### src/rtl/pipeline_ctrl.sv
// Pipeline buffer control: stall/flush enables, EX forwarding selects,
// exit-syscall RUN/HALT/RESUME sequencing and statistics counters.
module pipeline_ctrl #(
    parameter int          CNT_W     = 32,
    parameter logic [31:0] HALT_CODE = 32'd10
) (
    input  logic             clk,
    input  logic             rst,
    input  logic             go,
    input  logic [4:0]       id_R1_pos,
    input  logic [4:0]       id_R2_pos,
    input  logic             id_uses_R1,
    input  logic             id_uses_R2,
    input  logic [4:0]       ex_R1_pos,
    input  logic [4:0]       ex_R2_pos,
    input  logic [4:0]       ex_dst,
    input  logic             ex_mem_read,
    input  logic             ex_branch_taken,
    input  logic [4:0]       mem_dst,
    input  logic             mem_reg_write,
    input  logic [4:0]       wb_dst,
    input  logic             wb_reg_write,
    input  logic             wb_syscall,
    input  logic [31:0]      wb_v0,
    output logic             pc_en,
    output logic             ifid_en,
    output logic             ifid_clr,
    output logic             idex_en,
    output logic             idex_clr,
    output logic             exmem_en,
    output logic             exmem_clr,
    output logic             memwb_en,
    output logic             memwb_clr,
    output logic [1:0]       fwd_a,
    output logic [1:0]       fwd_b,
    output logic             halted,
    output logic [CNT_W-1:0] cycle_cnt,
    output logic [CNT_W-1:0] stall_cnt,
    output logic [CNT_W-1:0] flush_cnt
);

    typedef enum logic [1:0] {
        RUN    = 2'd0,
        HALT   = 2'd1,
        RESUME = 2'd2
    } state_t;

    state_t state;
    logic   go_q;
    logic   lu;
    logic   br;
    logic   hlt;
    logic   go_rise;
    logic   in_halt;

    assign lu = ex_mem_read && (ex_dst != 5'd0) &&
                ((id_uses_R1 && (ex_dst == id_R1_pos)) ||
                 (id_uses_R2 && (ex_dst == id_R2_pos)));
    assign br      = ex_branch_taken;
    assign hlt     = wb_syscall && (wb_v0 == HALT_CODE);
    assign go_rise = go && !go_q;
    assign in_halt = (state == HALT);

    // State sequencing, go edge history and statistics counters.
    always_ff @(posedge clk or posedge rst) begin
        if (rst) begin
            state     <= RUN;
            go_q      <= 1'b0;
            cycle_cnt <= '0;
            stall_cnt <= '0;
            flush_cnt <= '0;
        end else begin
            go_q <= go;
            unique case (state)
                RUN:     if (hlt) state <= HALT;
                HALT:    if (go_rise) state <= RESUME;
                RESUME:  state <= RUN;
                default: state <= RUN;
            endcase
            if (!in_halt) begin
                cycle_cnt <= cycle_cnt + CNT_W'(1);
                stall_cnt <= stall_cnt + CNT_W'(lu && !br);
                flush_cnt <= flush_cnt + CNT_W'(br);
            end
        end
    end

    // Buffer enables/clears: freeze in HALT, otherwise flush beats stall.
    always_comb begin
        pc_en     = 1'b1;
        ifid_en   = 1'b1;
        ifid_clr  = 1'b0;
        idex_en   = 1'b1;
        idex_clr  = 1'b0;
        exmem_en  = 1'b1;
        exmem_clr = 1'b0;
        memwb_en  = 1'b1;
        memwb_clr = 1'b0;
        halted    = 1'b0;
        if (in_halt) begin
            pc_en    = 1'b0;
            ifid_en  = 1'b0;
            idex_en  = 1'b0;
            exmem_en = 1'b0;
            memwb_en = 1'b0;
            halted   = 1'b1;
        end else begin
            if (br) begin
                ifid_clr = 1'b1;
                idex_clr = 1'b1;
            end else if (lu) begin
                pc_en    = 1'b0;
                ifid_en  = 1'b0;
                idex_clr = 1'b1;
            end
            // Squash the halting syscall so it cannot fire again.
            if (state == RESUME) memwb_clr = 1'b1;
        end
    end

    // Forwarding selects; the younger MEM result wins over WB.
    always_comb begin
        fwd_a = 2'b00;
        fwd_b = 2'b00;
        if (mem_reg_write && mem_dst != 5'd0 && mem_dst == ex_R1_pos)
            fwd_a = 2'b01;
        else if (wb_reg_write && wb_dst != 5'd0 && wb_dst == ex_R1_pos)
            fwd_a = 2'b10;
        if (mem_reg_write && mem_dst != 5'd0 && mem_dst == ex_R2_pos)
            fwd_b = 2'b01;
        else if (wb_reg_write && wb_dst != 5'd0 && wb_dst == ex_R2_pos)
            fwd_b = 2'b10;
    end

endmodule

### config.mk
export PLATFORM = asap7
export DESIGN_NAME = pipeline_ctrl
export DESIGN_NICKNAME = d
export VERILOG_FILES = /design/src/rtl/pipeline_ctrl.sv
export SDC_FILE = /design/constraint.sdc
export NUM_CORES = 1
export LEC_CHECK = 0
export BUFFER_PORTS_ARGS = -buffer_cell BUFx4_ASAP7_75t_R
export CELL_PAD_IN_SITES_DETAIL_PLACEMENT = 0
export CELL_PAD_IN_SITES_GLOBAL_PLACEMENT = 2
export CORE_ASPECT_RATIO = 1.25
export CORE_MARGIN = 1
export CORE_UTILIZATION = 38
export CORNER = WC
export CTS_BUF_LIST = BUFx4_ASAP7_75t_R
export DETAILED_ROUTE_END_ITERATION = 10
export HOLD_SLACK_MARGIN = 5.0
export PLACE_DENSITY = 0.95
export SYNTH_ARGS = -nofsm -noshare
export SYNTH_HDL_FRONTEND = slang
export SYNTH_SLANG_ARGS = --single-unit
### constraint.sdc
# times in ps, capacitances in fF
create_clock -name clk -period 1178 [get_ports clk]
set_input_delay 117.8 -clock clk [delete_from_list [all_inputs] [get_ports clk]]
set_output_delay 117.8 -clock clk [all_outputs]
set_load 2 [all_outputs]
* Yosys cells after proc, flatten, opt, wreduce, memory -nomap -nowiden
Cells that the tools add are included.
Cells by class: add/subtract/negate cells 3, equal/unequal tests 11, mux-type cells 19, reductions and logical operators 21
Operators with widths (number):
- adder 32 x 1 -> 32 bit | 2
- adder 32 x 1 -> 32 bit, second input constant | 1
- == test 32 x 4 -> 1 bit, second input constant | 1
- == test 5 bit | 6
- nonzero test 5 bit | 3
- logical AND 1 bit | 13
- 2-to-1 mux 1 bit | 12
- 2-to-1 mux 2 bit | 6
- != test 2 bit, second input constant | 2
- one-hot mux 2 bit (2 select lines) | 1
- == test 2 x 1 -> 1 bit, second input constant | 1
- == test 2 bit, second input constant | 1
- zero test 1 bit | 2
- zero test 2 bit | 1
- AND reduction 2 bit | 1
- logical OR 1 bit | 1
Storage, ports and cells: bits in registers 99, input bits 77, logic and storage cells 59

* Logic depth before layout (Yosys ltp)
Gate-level depths: netlist (run 1).
word-level depth 7, mapped depth 8, gate-level depth less buffers 7

* Worst setup path after synthesis (run 1)
Ideal clock, no wire load.
kind reg-to-reg, start register stall_cnt[3], end register stall_cnt[27], library setup time 38.1 ps, arrival 518.3 ps, path slack 621.6 ps, stages on the path, launching flop included 7, path buffers 0, path through DFFASRHQNx1 -> OR5x1 -> OR4x1 -> OR4x1 -> OR5x1 -> OR4x1 -> XNOR2x1
On the way: word-level cells in the longest chain between the ends 1
RTL lines:
- start: declaration | RTL line 38 | output logic [CNT_W-1:0] stall_cnt,
- start signal: assignment | RTL line 82 | stall_cnt <= stall_cnt + CNT_W'(lu && !br);
- adder 32 x 1 -> 32 bit | RTL line 82
Every way passes these cells. A chain may end at the register's enable or synchronous reset.

* Worst setup path after layout (run 1)
start register state[1], end register stall_cnt[27]
On the way: word-level cells in the longest chain between the ends 1
RTL lines:
- start: declaration | RTL line 48 | state_t state;
- start signal: assignment | RTL line 67 | state <= RUN;
- start signal: assignment | RTL line 75 | RUN: if (hlt) state <= HALT;
- start signal: assignment | RTL line 76 | HALT: if (go_rise) state <= RESUME;
- == test 2 x 1 -> 1 bit | RTL line 62 | assign in_halt = (state == HALT);
Every way passes these cells.

==> flow_metrics.py, run 1 <==
metrics = {
    "floorplan": {
        "die_w_um": 14.90,
        "rows": 59,
        "pin_count": 187,
        "die-area_um2": 269.9,
        "coreArea_um2": 204.7,
        "initial_core_util_pct": 38.59,
        "die_h_um": 18.12,
    },
    "logic_synthesis": {
        "ys_ff_latch": 99,
        "syn-instance-count": 516,
        "ys_warn_count": 1,
        "netlist_area_um2": 79.01,
        "synth_largest_area_cell": "DFFASRHQNx1",
        "avgSynthCellArea_um2": 0.1531,
        "yosysSeqAreaShare_pct": 47.50,
        "yosysUniqueCellTypes": 23,
        "synth_top_area_share_pct": 47.50,
        "synth_area_leaders": "DFFASRHQNx1, XNOR2x2, INVx1, OR4x1, OR3x1",
    },
    "pwr": {
        "p_leak_nw": 1230,
        "p_total_uw": 185.6,
        "max-vdd-ir-drop_uv": 610.2,
        "power.density_mw_per_mm2": 1740,
    },
    "sta": {
        "finalClockSkew_ps": 8.471,
        "fmax_mhz": 1693,
        "hold_viol_final": 0,
        "final-max-slew-violation-count": 0,
        "setup_viol": 0,
        "relSlewSlack_pct": 37.99,
        "tns_ps": 0,
        "timing.hold.ws_ps": 30.07,
        "min_period_ps": 590.6,
        "period_share_pct": 50.14,
        "tightest_slew_ps": 198.4,
        "grt_setup_unrepaired": "no",
    },
    "clock_tree": {
        "root_buffer": "BUFx4",
        "cts_made_buffers": 9,
        "cts_resized": 0,
        "hold_buffers": 0,
        "htree_num_levels": 3,
        "cts_setup_buffers": 0,
        "path_clk_slew_ps": 42,
        "cts_tree": "done",
        "cts_buffer_depth": 2,
        "clk_latency_ps": 98,
        "clock-sinks": 99,
    },
    "cells_and_area": {
        "antennaDiodeCount": 0,
        "areaGrowthSynthToFinish_pct": 35.03,
        "nets": 877,
        "fillers": 1128,
        "drive_above_1_share_pct": 42.98,
        "final_cell_mix": "BUFx4, XNOR2x2, INVx1, DFFASRHQNx1, TIEHIx1",
        "final_common_cell": "BUFx4",
        "post-route-util_pct": 52.11,
    },
    "setup_path": {
        "cp-start-kind": "flip-flop",
        "worstPathArrival_ps": 657,
        "path_class": "reg2reg",
        "cp_max_fo": 12,
        "end_kind": "flip-flop",
        "required_ps": 1245,
    },
    "drt": {
        "wl_m2_um": 570,
        "wl_m3_um": 815,
        "avgViaCountPerCell": 6.023,
        "dr.pass1.iters": 3,
        "vias": 5559,
        "m4_wirelength_um": 155,
        "wl_per_cell_um": 1.808,
        "ant_nets": 0,
        "wl_mm": 1.669,
        "drt_iter0_drc": 139,
        "drc_errors": 0,
    },
    "run": {
        "drv_cap": 0,
    },
    "grt": {
        "grt_max_degree": 58,
        "grt_pass1_wl_mm": 2.672,
        "overflow": 0,
        "grt_usage_pct": 7.522,
        "grt_pass1_vias": 5700,
    },
    "placement": {
        "gp_congestion": 0.5669,
        "portBuffers": 185,
        "hpwl_mm": 1.382,
    },
    "min_path": {
        "hold_class": "in2reg",
    },
    "status": {
        "status": "finished, final reports clean",
    },
}
[flip-flops by register name, indices dropped and copies added (netlist names)]
name and cells:
cycle_cnt 32, flush_cnt 32, stall_cnt 32, state 2
go_q 1
[metal layers]
| metal | global-route usage [%] | share of wire [%] | vias to the layer above |
|---|---|---|---|
| M1 | - | - | 2117 |
| M2 | 14.83 | 34 | 2976 |
| M3 | 15.46 | 49 | 349 |
| M4 | 3.163 | 9.3 | 117 |
| M5 | 3.583 | 7.6 | 0 |
| M6 | 0 | 0 | 0 |
| M7 | 0 | 0 | - |
[worst max-delay path, stage by stage, from the launching register on]
cell and delay (ps):
DFFASRHQNx1 122, NAND2x1 83, INVx1 89, OR4x1 69
OR5x1 101, OR4x1 73, XNOR2x1 20
[report_power, final]
group          switching [mW]  total, mW  internal (mW)  leakage [nW]
Combinational          0.0273     0.0669         0.0386           987
Clock                  0.0262     0.0402         0.0140          24.4
Sequential            0.00881     0.0785         0.0695           219
Total                  0.0623      0.186          0.122          1230
[Yosys cell counts, drive strengths merged]
master,n
AOI22,1
INV,106
DFFASRHQN,99
AND4,5
AO211,1
AOI21,2
TIEHI,1
OR2,13
OA21,6
OR3,44
NOR2,18
AND2,15
AO21,5
TIELO,1
OR4,41
AND3,4
OAI21,10
OR5,14
AND5,4
XNOR2,110
BUF,11
NAND2,5
[final cells by class]
type                            instances  area [um^2]  area share [%]
Timing Repair Buffer                  186        18.97           17.78
Tap cell                              118        3.441           3.225
Tie cell                              100        4.374           4.100
Inverter                              106        4.680           4.387
Sequential cell                        99        37.53           35.18
Multi-Input combinational cell        298        35.95           33.70
Clock buffer                           10        1.021          0.9567
Clock inverter                          6       0.7144          0.6697
[final timing paths]
path / startpoint / endpoint / slack [ps] / depth (start not counted)
setup / recovery: state[1] / stall_cnt[27] / 587 / 6
hold / removal: go / go_q / 30 / 1
setup reg to reg: state[1] / stall_cnt[27] / 587 / 6
hold reg to reg: go_q / state[1] / 93 / 1
max in group asynchronous: rst / flush_cnt[18] / 906 / 3
min in group asynchronous: rst / flush_cnt[28] / 75 / 2
[metrics by stage]
step,cell area [um^2],instances,setup slack [ps]
after floorplan,83.30,614,596.4
after detailed placement,104.9,907,562.7
after CTS,106.7,923,583.0
after global placement,104.9,907,569.7
after global routing,106.7,923,560.4
final,106.7,923,587.4
[cells by family after synthesis]
group           share of synthesized area (%)
buf+inv                                 6.883
other cells                            0.1107
xor+xnor                                22.37
flops                                   47.50
compound gates                          3.580
simple gates                            19.56
Note: power is estimated with default switching activity, not from simulation.
==> run 2: changes to the inputs <==
--- a/config.mk
+++ b/config.mk
@@ -10,12 +10,12 @@
 export CELL_PAD_IN_SITES_GLOBAL_PLACEMENT = 2
 export CORE_ASPECT_RATIO = 1.25
 export CORE_MARGIN = 1
-export CORE_UTILIZATION = 38
+export CORE_UTILIZATION = 32
 export CORNER = WC
 export CTS_BUF_LIST = BUFx4_ASAP7_75t_R
 export DETAILED_ROUTE_END_ITERATION = 10
 export HOLD_SLACK_MARGIN = 5.0
-export PLACE_DENSITY = 0.95
+export PLACE_DENSITY = 0.89
 export SYNTH_ARGS = -nofsm -noshare
 export SYNTH_HDL_FRONTEND = slang
 export SYNTH_SLANG_ARGS = --single-unit
==> constraint.sdc (replaced) <==
# times in ps, capacitances in fF
create_clock -name clk -period 500 [get_ports clk]
set_input_delay 50 -clock clk [delete_from_list [all_inputs] [get_ports clk]]
set_output_delay 50 -clock clk [all_outputs]
set_load 2 [all_outputs]
==> flow_metrics.py, run 2 (synthesized netlist as in run 1, its figures left out) <==
metrics = {
    "sta": {
        "tightest_slew_ps": 145.1,
        "setup_viol": 10,
        "finalClockSkew_ps": 9.215,
        "setup_slack_ps": -31.43,
        "period_share_pct": 106.3,
        "tns_ps": -155.6,
        "final-max-slew-violation-count": 0,
        "timing.hold.ws_ps": 10.78,
        "grt_setup_unrepaired": "yes",
        "min_period_ps": 531.4,
        "relSlewSlack_pct": 54.65,
        "fmax_mhz": 1882,
        "hold_viol_final": 0,
    },
    "setup_path": {
        "path_class": "reg2reg",
        "end_kind": "flip-flop",
        "crit_path_max_incr_delay_ps": 100,
        "cp-start-kind": "flip-flop",
        "required_ps": 570,
        "worstPathArrival_ps": 601,
        "cp_top_family": "simple AND/OR/NAND/NOR gates",
        "cp_cell_sequence": "OR5x1, OR4x1, OR4x1, OR5x1, BUFx3, NOR2x1, XNOR2x2",
        "cp_slowest_cell": "DFFASRHQNx1",
        "crit_buf_inv": 1,
        "cp_max_fo": 3,
    },
    "status": {
        "status": "finished, violations left",
        "violations": "negative setup slack",
    },
    "clock_tree": {
        "cts_made_buffers": 9,
        "root_buffer": "BUFx4",
        "clk_latency_ps": 99,
        "htree_num_levels": 3,
        "path_clk_slew_ps": 46,
        "clock-sinks": 99,
        "cts_tree": "done",
        "cts_buffer_depth": 2,
    },
    "drt": {
        "dr.pass1.iters": 3,
        "wl_per_cell_um": 1.654,
        "avgViaCountPerCell": 5.636,
        "drc_errors": 0,
        "wl_mm": 1.672,
        "drt_iter0_drc": 71,
        "vias": 5698,
        "ant_nets": 0,
    },
    "pwr": {
        "p_leak_nw": 1353,
        "clkPwrFrac_pct": 21.6,
        "max-vdd-ir-drop_uv": 1656,
        "p_switching_uw": 152.4,
        "p_total_uw": 456.3,
        "internal-power_uw": 302.6,
        "swShare_pct": 33.40,
        "p_comb_share_pct": 39.7,
        "power.density_mw_per_mm2": 4036,
        "power_frac_seq_pct": 38.7,
    },
    "floorplan": {
        "rows": 64,
        "pin_count": 187,
        "die_w_um": 16.05,
        "die-area_um2": 314.1,
        "initial_core_util_pct": 32.69,
        "coreArea_um2": 241.7,
        "die_h_um": 19.57,
    },
    "grt": {
        "overflow": 0,
        "grt_pass1_vias": 5707,
        "grt_usage_pct": 6.601,
        "grt_pass1_wl_mm": 2.700,
        "grt_max_degree": 41,
    },
    "cells_and_area": {
        "fillers": 1268,
        "regArea_um2": 37.53,
        "final_area_um2": 113.1,
        "final_common_cell": "BUFx4",
        "antennaDiodeCount": 0,
        "multi_input_area_um2": 36.04,
        "post-route-util_pct": 46.78,
        "drive_above_1_share_pct": 48.47,
        "areaGrowthSynthToFinish_pct": 43.09,
        "final_cell_mix": "BUFx4, XNOR2x2, INVx1, DFFASRHQNx1, TIEHIx1",
        "nets": 955,
        "reg.largest.list": "cycle_cnt (32), flush_cnt (32), stall_cnt (32)",
    },
    "placement": {
        "hpwl_mm": 1.409,
        "gp_congestion": 0.5400,
        "portBuffers": 185,
        "place_area_um2": 109.9,
    },
    "min_path": {
        "hold_class": "in2reg",
    },
    "run": {
        "drv_cap": 0,
    },
}
==> run 2: cell types whose count changed in the layout (fill, tap and decap cells not counted), sizes merged <==
cell and change:
BUF +78
==> run 2: final cells by class <==
cell class                 count  share of cell area [%]
tie                          100                   3.869
tap                          128                   3.302
inverter                     106                   4.153
timing repair buffer         264                   21.99
clock buffer                  10                  0.9028
clock inverter                 6                  0.7093
multi-input combinational    298                   31.88
sequential                    99                   33.20
==> run 2: stage by stage <==
step	cells	setup WS, ps
final	1011	-31.43
after global placement	978	-14.83
after detailed placement	978	-21.05
after global routing	1011	-42.48
after CTS	1004	-32.17
after floorplan	614	-56.00
==> run 2: final timing paths <==
check | end | depth (start not counted) | slack [ps] | start
setup / recovery | stall_cnt[28] | 7 | -31 | stall_cnt[7]
hold / removal | state[0] | 4 | 11 | wb_v0[23]
setup reg to reg | stall_cnt[28] | 7 | -31 | stall_cnt[7]
hold reg to reg | state[0] | 2 | 95 | go_q
max in group asynchronous | flush_cnt[2] | 4 | 356 | rst
min in group asynchronous | cycle_cnt[8] | 3 | 15 | rst
==> run 2: power by group through the flow <==
stage / registers (mW) / clock network [mW] / logic [mW]
2_1_floorplan: 0.186 / 0 / 0.0955
3_3_place_gp: 0.181 / 0 / 0.180
3_5_place_dp: 0.181 / 0 / 0.181
4_1_cts: 0.177 / 0.102 / 0.184
5_1_grt: 0.178 / 0.107 / 0.192
6_report: 0.177 / 0.0986 / 0.181
==> run 2: worst register-to-register path: stages (launching register included) <==
cell and delay (ps):
DFFASRHQNx1 100, OR5x1 84, OR4x1 71, OR4x1 66, OR5x1 87, BUFx3 42, NOR2x1 20, XNOR2x2 34
==> run 2: repair_timing <==
action | CTS | global route
gates resized for setup | 1 | 6
pin swaps | 10 | 14
setup buffers | 5 | 7
setup endpoints to repair | 16 | 27
hold buffers | 5 | 0
endpoints found under the hold margin | 41 | 0
==> run 2: layer usage <==
| layer | wire length, um | global-route usage [%] | part of all wire, % |
|---|---|---|---|
| M6 | 0 | 0 | 0 |
| M4 | 173 | 3.717 | 10 |
| M2 | 576 | 12.54 | 34 |
| M3 | 827 | 13.45 | 49 |
| M7 | 0 | 0 | 0 |
| M5 | 94 | 2.673 | 5.6 |
==> run 3: changes to the inputs <==
--- a/config.mk
+++ b/config.mk
@@ -5,6 +5,7 @@
 export SDC_FILE = /design/constraint.sdc
 export NUM_CORES = 1
 export LEC_CHECK = 0
+export ABC_AREA = 1
 export BUFFER_PORTS_ARGS = -buffer_cell BUFx4_ASAP7_75t_R
 export CELL_PAD_IN_SITES_DETAIL_PLACEMENT = 0
 export CELL_PAD_IN_SITES_GLOBAL_PLACEMENT = 2
@@ -15,7 +16,7 @@
 export CTS_BUF_LIST = BUFx4_ASAP7_75t_R
 export DETAILED_ROUTE_END_ITERATION = 10
 export HOLD_SLACK_MARGIN = 5.0
-export PLACE_DENSITY = 0.89
+export PLACE_DENSITY = 0.88
 export SYNTH_ARGS = -nofsm -noshare
 export SYNTH_HDL_FRONTEND = slang
 export SYNTH_SLANG_ARGS = --single-unit
==> flow_metrics.py, run 3 <==
metrics = {
    "floorplan": {
        "rows": 69,
        "die_w_um": 16.99,
        "die_h_um": 20.73,
        "die-area_um2": 352.1,
        "pin_count": 187,
        "initial_core_util_pct": 32.23,
        "coreArea_um2": 278.7,
    },
    "logic_synthesis": {
        "netlist_area_um2": 89.83,
        "synth_top_area_share_pct": 41.78,
        "synth_area_leaders": "DFFASRHQNx1, XOR2x2, NOR2x1, INVx1, AND3x1",
        "ys_ff_latch": 99,
        "synth_common_cells": "INVx1, DFFASRHQNx1, XOR2x2",
        "avgSynthCellArea_um2": 0.1417,
        "syn-instance-count": 634,
        "yosysUniqueCellTypes": 34,
        "ys_warn_count": 1,
        "ys_async_sr_fraction_pct": 100.0,
        "yosysSeqAreaShare_pct": 41.78,
        "synth.most_common_cell": "INVx1",
        "synth-main-ff-cell": "DFFASRHQNx1",
        "synth_largest_area_cell": "DFFASRHQNx1",
    },
    "cells_and_area": {
        "final_common_cell": "BUFx4",
        "fillers": 1455,
        "areaGrowthSynthToFinish_pct": 33.34,
        "reg.largest.list": "cycle_cnt (32), flush_cnt (32), stall_cnt (32)",
        "stdcell_count": 1085,
        "drive_above_1_share_pct": 40.02,
        "post-route-util_pct": 42.98,
        "nets": 1019,
        "final_area_um2": 119.8,
        "final_cell_mix": "BUFx4, INVx1, DFFASRHQNx1, TIEHIx1, XOR2x2",
        "antennaDiodeCount": 0,
        "regArea_um2": 37.53,
        "multi_input_area_um2": 45.56,
    },
    "status": {
        "status": "finished, final reports clean",
    },
    "pwr": {
        "power.density_mw_per_mm2": 3427,
        "p_leak_nw": 1470,
        "max-vdd-ir-drop_uv": 1334,
        "p_total_uw": 410.5,
        "power_frac_seq_pct": 39.0,
        "internal-power_uw": 264.4,
        "swShare_pct": 35.22,
        "p_switching_uw": 144.6,
        "p_comb_share_pct": 37.5,
        "clkPwrFrac_pct": 23.5,
    },
    "sta": {
        "final-max-slew-violation-count": 0,
        "hold_viol_final": 0,
        "setup_viol": 0,
        "relSlewSlack_pct": 53.06,
        "fmax_mhz": 2108,
        "timing.hold.ws_ps": 15.29,
        "finalClockSkew_ps": 7.871,
        "period_share_pct": 94.87,
        "setup_slack_ps": 25.65,
        "min_period_ps": 474.4,
        "grt_setup_unrepaired": "no",
        "tns_ps": 0,
        "tightest_slew_ps": 150.2,
    },
    "setup_path": {
        "worstPathArrival_ps": 545,
        "required_ps": 571,
        "end_kind": "flip-flop",
        "cp_max_fo": 5,
        "cp-start-kind": "flip-flop",
        "path_class": "reg2reg",
    },
    "drt": {
        "dr.pass1.iters": 3,
        "avgViaCountPerCell": 5.742,
        "drc_errors": 0,
        "ant_nets": 0,
        "vias": 6230,
        "drt_iter0_drc": 141,
        "wl_per_cell_um": 1.835,
        "wl_mm": 1.991,
    },
    "grt": {
        "grt_pass1_wl_mm": 3.166,
        "overflow": 0,
        "grt_max_degree": 45,
        "grt_pass1_vias": 6210,
        "grt_usage_pct": 7.089,
    },
    "clock_tree": {
        "clk_latency_ps": 100,
        "cts_made_buffers": 9,
        "cts_tree": "done",
        "root_buffer": "BUFx4",
        "htree_num_levels": 3,
        "cts_buffer_depth": 2,
        "clock-sinks": 99,
        "path_clk_slew_ps": 46,
    },
    "run": {
        "drv_cap": 0,
    },
    "placement": {
        "place_area_um2": 117.6,
        "gp_congestion": 0.5554,
        "dp_slack_ps": 32.88,
        "hpwl_mm": 1.663,
        "portBuffers": 185,
        "dpl.cell_count": 1061,
    },
    "min_path": {
        "hold_class": "in2async",
    },
}
-- run 3: cell types whose count changed in the layout (fill, tap and decap cells not counted), sizes merged, moves of 25 or more --
cell | before | now
XOR2 | 0 | 86
NOR2 | 18 | 63
OR4 | 41 | 16
AND3 | 4 | 56
NAND2 | 5 | 33
INV | 111 | 136
XNOR2 | 110 | 15
OR3 | 44 | 13
BUF | 274 | 219
-- run 3: area by class of cell --
class	instances	share of cell area, %
Clock buffer	10	0.8521
Multi-Input combinational cell	393	38.04
Tap cell	138	3.360
Inverter	130	4.979
Timing Repair Buffer	209	17.36
Clock inverter	6	0.4260
Tie cell	100	3.652
Sequential cell	99	31.33
-- run 3: kinds of logic after synthesis --
group                     share of synthesized area, %
AOI/OAI and AO/OA                                5.470
buffers and inverters                            7.401
DFF                                              41.78
other                                          0.09739
and+or+nand+nor                                  27.09
xor gates and xnor gates                         18.16
-- run 3: worst paths after layout --
check                              start             to  slack [ps]  cells after the start
worst min register to register      go_q       state[1]          89                      1
min in group clk                      go           go_q          17                      3
worst max-delay path            state[1]  stall_cnt[30]          26                      8
worst max register to register  state[1]  stall_cnt[30]          26                      8
worst min-delay path                 rst       state[0]          15                      3
max in group asynchronous            rst   flush_cnt[4]         335                      4
-- run 3: repair_timing --
item                                   CTS  global route
pin swaps                                0             1
hold buffers                             7             0
gates resized for setup                  4             1
setup endpoints to repair                3             3
setup buffers                            0             1
endpoints found under the hold margin   43             0
-- run 3: worst max-delay path: stages (launching register included) --
cell	delay, ps
DFFASRHQNx1	115
NAND2x2	44
BUFx2	47
AND3x1	45
INVx1	19
OR3x1	42
OR3x1	45
OR2x2	39
XOR2x2	49
-- run 3: layer usage --
layer	part of all wire, %	vias up	routed length, um	GRT usage (%)
M1	-	2489	-	-
M2	36	3369	719	14.28
M3	50	295	1005	14.78
M4	10	77	200	3.293
M5	3.3	0	65	2.223
M6	0	0	0	0
M7	0	-	0	0
-- run 3: power by group through the flow --
stage	clock network [mW]	logic, mW	registers, mW
final	0.0966	0.154	0.160
after global routing	0.105	0.163	0.161
after CTS	0.101	0.156	0.160
after detailed placement	0	0.156	0.164
after global placement	0	0.155	0.164
after floorplan	0	0.0955	0.165
